==> src/rtl/mac_scheduler_pkg.sv <==
// Shared DSP package: scheduler state encoding and
// sizing constants for the multi-rate MAC scheduler.
package mac_scheduler_pkg;

  typedef enum logic [1:0] {
    IDLE = 2'd0,
    RUN  = 2'd1,
    DONE = 2'd2
  } sched_state_e;

  localparam int NSTG  = 3;
  localparam int TAP_W = 8;

endpackage

==> src/rtl/mac_scheduler.sv <==
// Time-shares one MAC across three half-band stages:
// queues one request per stage, serves lowest stage first.
module mac_scheduler
  import mac_scheduler_pkg::*;
#(
  parameter int TAPS0 = 64,
  parameter int TAPS1 = 32,
  parameter int TAPS2 = 16
) (
  input  logic             clk,
  input  logic             rst_n,
  input  logic             sched_en,
  input  logic [NSTG-1:0]  stg_trig,
  input  logic             ovf_clr,
  output logic             mac_en,
  output logic             mac_clr,
  output logic [1:0]       mac_sel,
  output logic [TAP_W-1:0] tap_idx,
  output logic [NSTG-1:0]  stg_done,
  output logic [NSTG-1:0]  ovf,
  output logic             busy
);

  if (TAPS0 < 1 || TAPS0 > 256) begin : g_chk0
    $error("TAPS0 must be within 1..256");
  end
  if (TAPS1 < 1 || TAPS1 > 256) begin : g_chk1
    $error("TAPS1 must be within 1..256");
  end
  if (TAPS2 < 1 || TAPS2 > 256) begin : g_chk2
    $error("TAPS2 must be within 1..256");
  end

  localparam logic [TAP_W-1:0] LAST0 = TAP_W'(TAPS0 - 1);
  localparam logic [TAP_W-1:0] LAST1 = TAP_W'(TAPS1 - 1);
  localparam logic [TAP_W-1:0] LAST2 = TAP_W'(TAPS2 - 1);

  // Fixed priority: stage 0 (lowest rate, longest job) wins.
  function automatic logic [1:0] pick(
    input logic [NSTG-1:0] p
  );
    if (p[0])      return 2'd0;
    else if (p[1]) return 2'd1;
    else           return 2'd2;
  endfunction

  function automatic logic [TAP_W-1:0] last_tap(
    input logic [1:0] s
  );
    case (s)
      2'd0:    return LAST0;
      2'd1:    return LAST1;
      default: return LAST2;
    endcase
  endfunction

  sched_state_e     state_q, state_d;
  logic [NSTG-1:0]  pend_q, pend_d;
  logic [NSTG-1:0]  ovf_q, ovf_d;
  logic [1:0]       sel_q, sel_d;
  logic [TAP_W-1:0] tap_q, tap_d;
  logic [NSTG-1:0]  clr_mask;
  logic [NSTG-1:0]  trig_v;

  always_comb begin
    state_d  = state_q;
    sel_d    = sel_q;
    tap_d    = tap_q;
    clr_mask = '0;
    unique case (state_q)
      IDLE: begin
        if (|pend_q) begin
          sel_d    = pick(pend_q);
          clr_mask = 3'b001 << pick(pend_q);
          tap_d    = '0;
          state_d  = RUN;
        end
      end
      RUN: begin
        if (tap_q == last_tap(sel_q)) begin
          state_d = DONE;
        end else begin
          tap_d = tap_q + 8'd1;
        end
      end
      DONE: state_d = IDLE;
      default: state_d = IDLE;
    endcase
  end

  // A set in the select cycle re-queues the stage; only a
  // trigger against a still-queued request counts as lost.
  always_comb begin
    trig_v = stg_trig & {NSTG{sched_en}};
    pend_d = (pend_q & ~clr_mask) | trig_v;
    ovf_d  = (ovf_clr ? '0 : ovf_q)
           | (trig_v & pend_q & ~clr_mask);
  end

  always_ff @(posedge clk) begin
    if (!rst_n) begin
      state_q <= IDLE;
      pend_q  <= '0;
      ovf_q   <= '0;
      sel_q   <= '0;
      tap_q   <= '0;
    end else begin
      state_q <= state_d;
      pend_q  <= pend_d;
      ovf_q   <= ovf_d;
      sel_q   <= sel_d;
      tap_q   <= tap_d;
    end
  end

  always_comb begin
    mac_en   = (state_q == RUN);
    mac_clr  = (state_q == RUN) && (tap_q == '0);
    busy     = (state_q != IDLE);
    stg_done = (state_q == DONE) ? (3'b001 << sel_q) : '0;
    mac_sel  = sel_q;
    tap_idx  = tap_q;
    ovf      = ovf_q;
  end

endmodule

==> config.mk <==
export PLATFORM = ihp-sg13g2
export DESIGN_NAME = mac_scheduler
export DESIGN_NICKNAME = d
export VERILOG_FILES = /design/src/rtl/mac_scheduler_pkg.sv /design/src/rtl/mac_scheduler.sv
export SDC_FILE = /design/constraint.sdc
export NUM_CORES = 1
export LEC_CHECK = 0
export ABC_AREA = 1
export BUFFER_PORTS_ARGS = -buffer_cell sg13g2_buf_2
export CAP_MARGIN = 15
export CORE_AREA = 25 25 89 92
export DETAILED_ROUTE_END_ITERATION = 16
export DIE_AREA = 0 0 114 117
export PLACE_DENSITY = 0.65
export SLEW_MARGIN = 20
export SYNTH_ARGS = -nofsm -noshare
export SYNTH_HDL_FRONTEND = slang
export SYNTH_SLANG_ARGS = --single-unit
==> constraint.sdc <==
create_clock -name clk -period 1.7 [get_ports clk]
set_clock_uncertainty 0.2 [all_clocks]
set_input_delay 0.34 -clock clk [delete_from_list [all_inputs] [get_ports clk]]
set_output_delay 0.34 -clock clk [all_outputs]
set_load 0.01 [all_outputs]
==> impl_metrics.toml, run 1 <==
[cts]
holdBufCountCts = 0
tritoncts = "built"
cts_sinks = 18
clockBufferDepth = 2
cts_buffers = 5
cts_setup_buffers = 0
clock_tree.root_cell = "buf_2"
clk_pin_slew_ns = 0.06
ctsResizeCount = 0
h-tree-depth = 2
clock_latency_ns = 0.20

[route]
ant_nets = 0
vias = 939
drt_iter0_drc = 79
totalWireLength_mm = 3.51
wl_per_cell_um = 19.8
viasPerCell = 5.31
drc = 0
dr.pass1.iters = 4

[power_and_ir_drop]
power_mw = 0.841
p_per_area_nw_per_um2 = 389
power_leakage_nw = 124
peakVddDrop_mv = 4.84

[synthesis]
synth_top_area_share = 0.505
synth_flop_cell = "dfrbpq_1"
ys_seq_elements = 18
yosys-top-cells-count = "nand2_1, a21oi_1, dfrbpq_1, inv_1, nor2_1"
synth_most_common_cell = "nand2_1"
synthCells = 127
ys_types = 18
ys_seq_area_frac = 0.505
synth_area_um2 = 1750
yosysTopAreaCell = "dfrbpq_1"
yosysWarnings = 1
synth_area_per_cell_um2 = 13.8
netlist_top_cells_area = "dfrbpq_1, nand2_1, a21oi_1, nor2_1, inv_1"

[die]
dieWidth_um = 114
io_pins = 26
die_area_um2 = 13300
placementRows = 17
n_tap_cell = 0
design.core.area_um2 = 4070
initial_utilization = 0.429
die_y_um = 117

[worst_setup_path]
worst_setup_path_end_kind = "output pin"
worstPathMaxFanout = 6
start_kind = "flip-flop"
path_cells = "inv_1 -> nor2_1 -> nand2_1 -> nor3_1 -> buf_2"
cp.arrival_ns = 1.01
path_class = "reg -> out"
reg2reg_depth = 8
cp_slowest_cell = "nor2_1"
cp_data_required_time_ns = 1.16
cp_slowest_stage_delay_ns = 0.22

[global_route]
grt_pass1_vias = 884
grt_max_degree = 9
grt_antenna_before_repair = 0
grt_util_all_layers = 0.0399
grt-ovfl-total = 0
grt_first_pass_wirelength_mm = 5.46

[placed_design]
dp.final_hpwl_mm = 2.86
dp.cells = 170
io_buffer_count = 25
globalplace.congestion = 0.515
pre_cts_ws_ns = 0.379

[final_layout]
layout-drive-gt1-share = 0.192
area_growth_pct = 23.7
layoutNonFillerInstCount = 177
n_antenna_cell = 0
nets = 184

[run_status]
status = "completed"

[timing]
setup_violations = 0
slew_headroom = 0.896
tightest_slew_ns = 0.261
drv_slew = 0
max_freq_ghz = 0.643
fin_hold_ws_ns = 0.108
layout_setup_ws_ns = 0.145
finalCriticalPeriod_ns = 1.55
timing.final.crit_share = 0.915
hold_viol = 0
drv_fanout = 0
setup_tns_ns = 0
rsz0062_at_grt = "false"

[hold_path]
hold_class = "in -> reg"
hold_path_depth = 3

[run]
drv_cap = 0
-- cell usage in the layout, fill, tap and decap left out, types with 2 or more instances in the layout --
cell type  instances
nand2_1           28
a21oi_1           18
tiehi             18
o21ai_1            2
inv_1             20
nand4_1            4
nand3_1            8
nor3_1             7
buf_1              2
nor2_1            14
buf_2             30
nand2_2            2
dfrbpq_1          18
-- final cells by class --
cell class / count / area, um2
clock inverters: 2 / 10.9
clock buffers: 5 / 45.4
inverters: 19 / 109
fillers: 254 / 1910
tie cells: 18 / 131
multi-input cells: 88 / 742
repair buffers: 27 / 241
flip-flops and latches: 18 / 882
-- sequential cells by signal, indices dropped and copies added (netlist names) --
register and flops:
ovf 3, state_q 2, tap_idx 8, pend_q 3
mac_sel 2
-- where the power goes --
| part | switching [mW] | internal (mW) |
|---|---|---|
| registers | 0.00852 | 0.587 |
| logic | 0.0553 | 0.0290 |
| clock network | 0.0996 | 0.0620 |
| total | 0.163 | 0.678 |
-- worst paths after layout --
check | slack [ns] | to | startpoint
setup / recovery | 0.15 | mac_clr | state_q[0]$_SDFFE_PN0P_
hold / removal | 0.11 | pend_q[1]$_SDFF_PN0_ | stg_trig[1]
setup reg to reg | 0.33 | tap_idx[1]$_SDFFE_PN0P_ | tap_idx[1]$_SDFFE_PN0P_
hold reg to reg | 0.11 | ovf[2]$_SDFF_PN0_ | ovf[2]$_SDFF_PN0_
-- through the flow --
step	util	cell area [um2]
finish	0.531	2160
global route	0.531	2160
CTS	0.531	2160
detailed placement	0.517	2100
global placement	0.517	2100
floorplan	-	1870
-- logic make-up after synthesis --
family	after synthesis	synth area share
AND/OR/NAND/NOR	66	0.306
AO/OA/AOI/OAI	21	0.110
buffers and inverters	20	0.0665
flip-flops	18	0.505
XOR/XNOR	1	0.00831
other	1	0.00415
-- critical path: cells and delay by family, from the launching register on --
kind                   cells  cell delay [ns]
AND/OR/NAND/NOR            3             0.47
flip-flops                 1             0.20
buffers and inverters      2             0.16
-- metal layers --
layer | global-route usage | vias to the layer above | routed length [um]
Metal1 | - | 507 | -
Metal2 | 0.105 | 407 | 1830
Metal3 | 0.0586 | 25 | 1540
Metal4 | 0 | 0 | 144
Metal5 | 0 | - | 0
Note: power is estimated with default switching activity, not from simulation.
==> inputs of run 2 (changes only) <==
--- a/config.mk
+++ b/config.mk
@@ -8,10 +8,10 @@
 export ABC_AREA = 1
 export BUFFER_PORTS_ARGS = -buffer_cell sg13g2_buf_2
 export CAP_MARGIN = 15
-export CORE_AREA = 25 25 89 92
+export CORE_AREA = 25 25 88 91
 export DETAILED_ROUTE_END_ITERATION = 16
-export DIE_AREA = 0 0 114 117
-export PLACE_DENSITY = 0.65
+export DIE_AREA = 0 0 113 116
+export PLACE_DENSITY = 0.67
 export SLEW_MARGIN = 20
 export SYNTH_ARGS = -nofsm -noshare
 export SYNTH_HDL_FRONTEND = slang
==> impl_metrics.toml, run 2 (synthesized netlist as in run 1, its figures left out) <==
[run_status]
status = "completed"

[power_and_ir_drop]
p_per_area_nw_per_um2 = 390
power.internal_mw = 0.678
p_comb_frac = 0.101
pwr-share-clk = 0.192
power_leakage_nw = 119
seq_power_share = 0.707
switching_share = 0.195
switching_power_mw = 0.164
peakVddDrop_mv = 2.55

[route]
wl_metal3_mm = 1.52
drt_iter0_drc = 103
vias = 911
totalWireLength_mm = 3.42
highest_layer = "Metal4"
metal2Wirelength_mm = 1.87
viasPerCell = 5.15
drc = 0
dr_wl_metal4_um = 34
ant_nets = 0
dr.pass1.iters = 4
wl_per_cell_um = 19.3

[global_route]
grt_pass1_vias = 905
grt-ovfl-total = 0
grt_antenna_before_repair = 0
grt_util_all_layers = 0.0396
grt_first_pass_wirelength_mm = 5.57
grt_max_degree = 9

[cts]
h-tree-depth = 2
cts_buffers = 5
tritoncts = "built"
clock_tree.root_cell = "buf_2"
clockBufferDepth = 2
ctsResizeCount = 0
holdBufCountCts = 0
clk_pin_slew_ns = 0.06
clock_latency_ns = 0.20
cts_sinks = 18
cts_setup_buffers = 0

[final_layout]
final_common_cell = "buf_2"
final_cell_mix = "buf_2, nand2_1, inv_1"
utilization = 0.539
largest_register_ffs = 8
layout-drive-gt1-share = 0.192
area_growth_pct = 23.7
nets = 184
n_antenna_cell = 0
fill_cells = 261

[die]
die_y_um = 116
initial_utilization = 0.436
die_area_um2 = 13100
design.core.area_um2 = 4010
dieWidth_um = 113
n_tap_cell = 0
placementRows = 17
io_pins = 26

[hold_path]
hold_path_depth = 2
hold_class = "reg -> reg"

[worst_setup_path]
start_kind = "flip-flop"
cp_data_required_time_ns = 1.16
reg2reg_depth = 7
worstPathMaxFanout = 6
path_class = "reg -> out"
cp.arrival_ns = 1.00
worst_setup_path_end_kind = "output pin"
reg2reg_setup_slack_ns = 0.32

[placed_design]
globalplace.congestion = 0.502
io_buffer_count = 25
dp.final_hpwl_mm = 2.80

[timing]
timing.final.crit_share = 0.905
drv_fanout = 0
drv_slew = 0
tightest_slew_ns = 0.273
hold_viol = 0
slew_headroom = 0.891
finalCriticalPeriod_ns = 1.54
rsz0062_at_grt = "false"
setup_violations = 0
max_freq_ghz = 0.650
setup_tns_ns = 0

[run]
drv_cap = 0
==> run 2: layout make-up <==
class / instances / area (um2) / share of cell area
sequential: 18 / 882 / 0.408
clock inverter: 2 / 10.9 / 0.00504
multi-input combinational: 88 / 742 / 0.343
timing repair buffer: 27 / 241 / 0.112
tie: 18 / 131 / 0.0605
clock buffer: 5 / 45.4 / 0.0210
inverter: 19 / 109 / 0.0504
==> run 2: final timing paths <==
check | from | to
hold reg to reg | ovf[2]$_SDFF_PN0_ | ovf[2]$_SDFF_PN0_
hold / removal | ovf[2]$_SDFF_PN0_ | ovf[2]$_SDFF_PN0_
setup reg to reg | tap_idx[1]$_SDFFE_PN0P_ | tap_idx[7]$_SDFFE_PN0P_
setup / recovery | state_q[0]$_SDFFE_PN0P_ | mac_clr
==> run 2: through the flow <==
step	area, um2	hold slack, ns	instances	setup WS (ns)	total power, mW
2_1_floorplan	1870	0.0889	144	0.477	0.658
3_3_place_gp	2100	0.0951	170	0.357	0.689
3_5_place_dp	2100	0.0970	170	0.361	0.690
4_1_cts	2160	0.113	177	0.166	0.847
5_1_grt	2160	0.115	177	0.0113	0.882
6_report	2160	0.109	177	0.162	0.842
==> run 2: worst max-delay path, stage by stage, from the launching register on <==
cell	delay, ns
dfrbpq_1	0.20
inv_1	0.04
nor2_1	0.19
nand2_1	0.12
nor3_1	0.14
buf_2	0.12
==> run 2: power by group through the flow <==
stage / Combinational (mW) / Sequential (mW) / Clock (mW)
after floorplan: 0.0534 / 0.604 / 0
after global placement: 0.0850 / 0.604 / 0
after detailed placement: 0.0852 / 0.605 / 0
after CTS: 0.0857 / 0.594 / 0.167
after global routing: 0.0979 / 0.595 / 0.189
final: 0.0853 / 0.595 / 0.162
==> run 2: metal layers <==
layer   vias to the layer above  global-route usage
Metal1                      507                   -
Metal3                       10              0.0630
Metal5                        -                   0
Metal4                        0                   0
Metal2                      394              0.0988
==> inputs of run 3 (changes only) <==
--- a/config.mk
+++ b/config.mk
@@ -11,6 +11,7 @@
 export CORE_AREA = 25 25 88 91
 export DETAILED_ROUTE_END_ITERATION = 16
 export DIE_AREA = 0 0 113 116
+export HOLD_SLACK_MARGIN = 0.15
 export PLACE_DENSITY = 0.67
 export SLEW_MARGIN = 20
 export SYNTH_ARGS = -nofsm -noshare
==> impl_metrics.toml, run 3 (synthesized netlist as in run 1, its figures left out) <==
[run_status]
status = "completed"

[global_route]
grt-ovfl-total = 0
grt_antenna_before_repair = 0
grt_max_degree = 9
grt_util_all_layers = 0.0424
grt_first_pass_wirelength_mm = 6.02
grt_pass1_vias = 983

[worst_setup_path]
cp_slowest_stage_delay_ns = 0.39
startpoint = "rst_n"
reg2reg_depth = 4
cp.arrival_ns = 1.49
crit_family = "buffers and inverters"
path_class = "in -> reg"
worst-path-stages = 6
worst_setup_path_end_kind = "flip-flop"
cp_data_required_time_ns = 1.58
cp_slowest_cell = "dlygate4sd3_1"
crit_buf_inv = 5
r2r-start = "ovf[1]$_SDFF_PN0_"
worstPathMaxFanout = 8
path_cells = "dlygate4sd3_1 -> buf_2 -> inv_1 -> buf_1 -> a21oi_1 -> dlygate4sd3_1"
cpMostUsedCell = "dlygate4sd3_1"
start_kind = "input port"

[final_layout]
nets = 200
area_growth_pct = 38.6
largest_register_ffs = 8
n_antenna_cell = 0
fill_cells = 243
layout-drive-gt1-share = 0.176
final_cell_mix = "buf_2, nand2_1, inv_1"
final_common_cell = "buf_2"

[route]
ant_nets = 0
wl_per_cell_um = 19.2
viasPerCell = 5.12
drc = 0
vias = 989
metal2Wirelength_mm = 2.00
dr.pass1.iters = 4
totalWireLength_mm = 3.71
dr_wl_metal4_um = 86
wl_metal3_mm = 1.63
drt_iter0_drc = 134

[timing]
tightest_slew_ns = 0.275
setup_violations = 0
fin_hold_ws_ns = 0.140
rsz0062_at_grt = "false"
drv_fanout = 0
slew_headroom = 0.890
timing.final.crit_share = 0.946
finalCriticalPeriod_ns = 1.61
setup_tns_ns = 0
drv_slew = 0
max_freq_ghz = 0.622
hold_viol = 0

[placed_design]
globalplace.congestion = 0.502
dp.final_hpwl_mm = 2.80
io_buffer_count = 25

[cts]
clk_pin_slew_ns = 0.06
h-tree-depth = 2
clock_tree.root_cell = "buf_2"
clockBufferDepth = 2
cts_sinks = 18
tritoncts = "built"
clock_latency_ns = 0.19
cts_buffers = 5

[die]
n_tap_cell = 0
die_area_um2 = 13100
placementRows = 17
dieWidth_um = 113
io_pins = 26
initial_utilization = 0.436
die_y_um = 116
design.core.area_um2 = 4010

[power_and_ir_drop]
p_per_area_nw_per_um2 = 352
peakVddDrop_mv = 1.80
power_mw = 0.854
power_leakage_nw = 108

[hold_path]
min-delay-start = "tap_idx[1]$_SDFFE_PN0P_"
hold_path_depth = 2
hold_class = "reg -> reg"

[run]
drv_cap = 0
## run 3: cell count changes in the layout (fill, tap and decap cells not counted), sizes merged
cell	previous run	this run
dlygate4sd3	0	16
## run 3: layer usage
metal,track usage,vias up,share of wire
Metal5,0,-,0
Metal1,-,540,-
Metal2,0.107,426,0.54
Metal4,0,0,0.023
Metal3,0.0666,23,0.44
## run 3: tightest hold or removal path, stage by stage (launching register included)
cell and delay (ns):
dfrbpq_1 0.21, nand2_1 0.05, a21oi_1 0.05
## run 3: final cells by class
cell class	count	area [um2]	area share
sequential	18	882	0.364
clock buffer	5	45.4	0.0187
clock inverter	2	10.9	0.00449
timing repair buffer	43	503	0.207
multi-input combinational	88	742	0.306
tie	18	131	0.0539
inverter	19	109	0.0449
## run 3: report_power, final
part | internal (mW) | switching (mW) | total [mW]
Clock | 0.0620 | 0.0980 | 0.160
Sequential | 0.587 | 0.00806 | 0.595
Combinational | 0.0402 | 0.0586 | 0.0988
## run 3: per-stage QoR
stage | cells | setup WS [ns] | util | area, um2
finish | 193 | 0.0916 | 0.604 | 2420
global route | 193 | 0.0140 | 0.604 | 2420
CTS | 192 | 0.166 | 0.600 | 2410
detailed placement | 170 | 0.361 | 0.525 | 2100
global placement | 170 | 0.357 | 0.525 | 2100
floorplan | 144 | 0.477 | - | 1870
## run 3: repair_timing
action,in CTS,in global routing
gates resized for setup,0,0
endpoints found under the hold margin,11,1
hold buffers,15,1
setup buffers,0,0
endpoints found under the setup margin,0,0
## run 3: path summary, 6_finish.rpt
kind,slack [ns],end
worst min-delay path,0.14,tap_idx[1]$_SDFFE_PN0P_
worst max-delay path,0.09,ovf[2]$_SDFF_PN0_
worst min register to register,0.14,tap_idx[1]$_SDFFE_PN0P_
worst max register to register,0.31,ovf[1]$_SDFF_PN0_
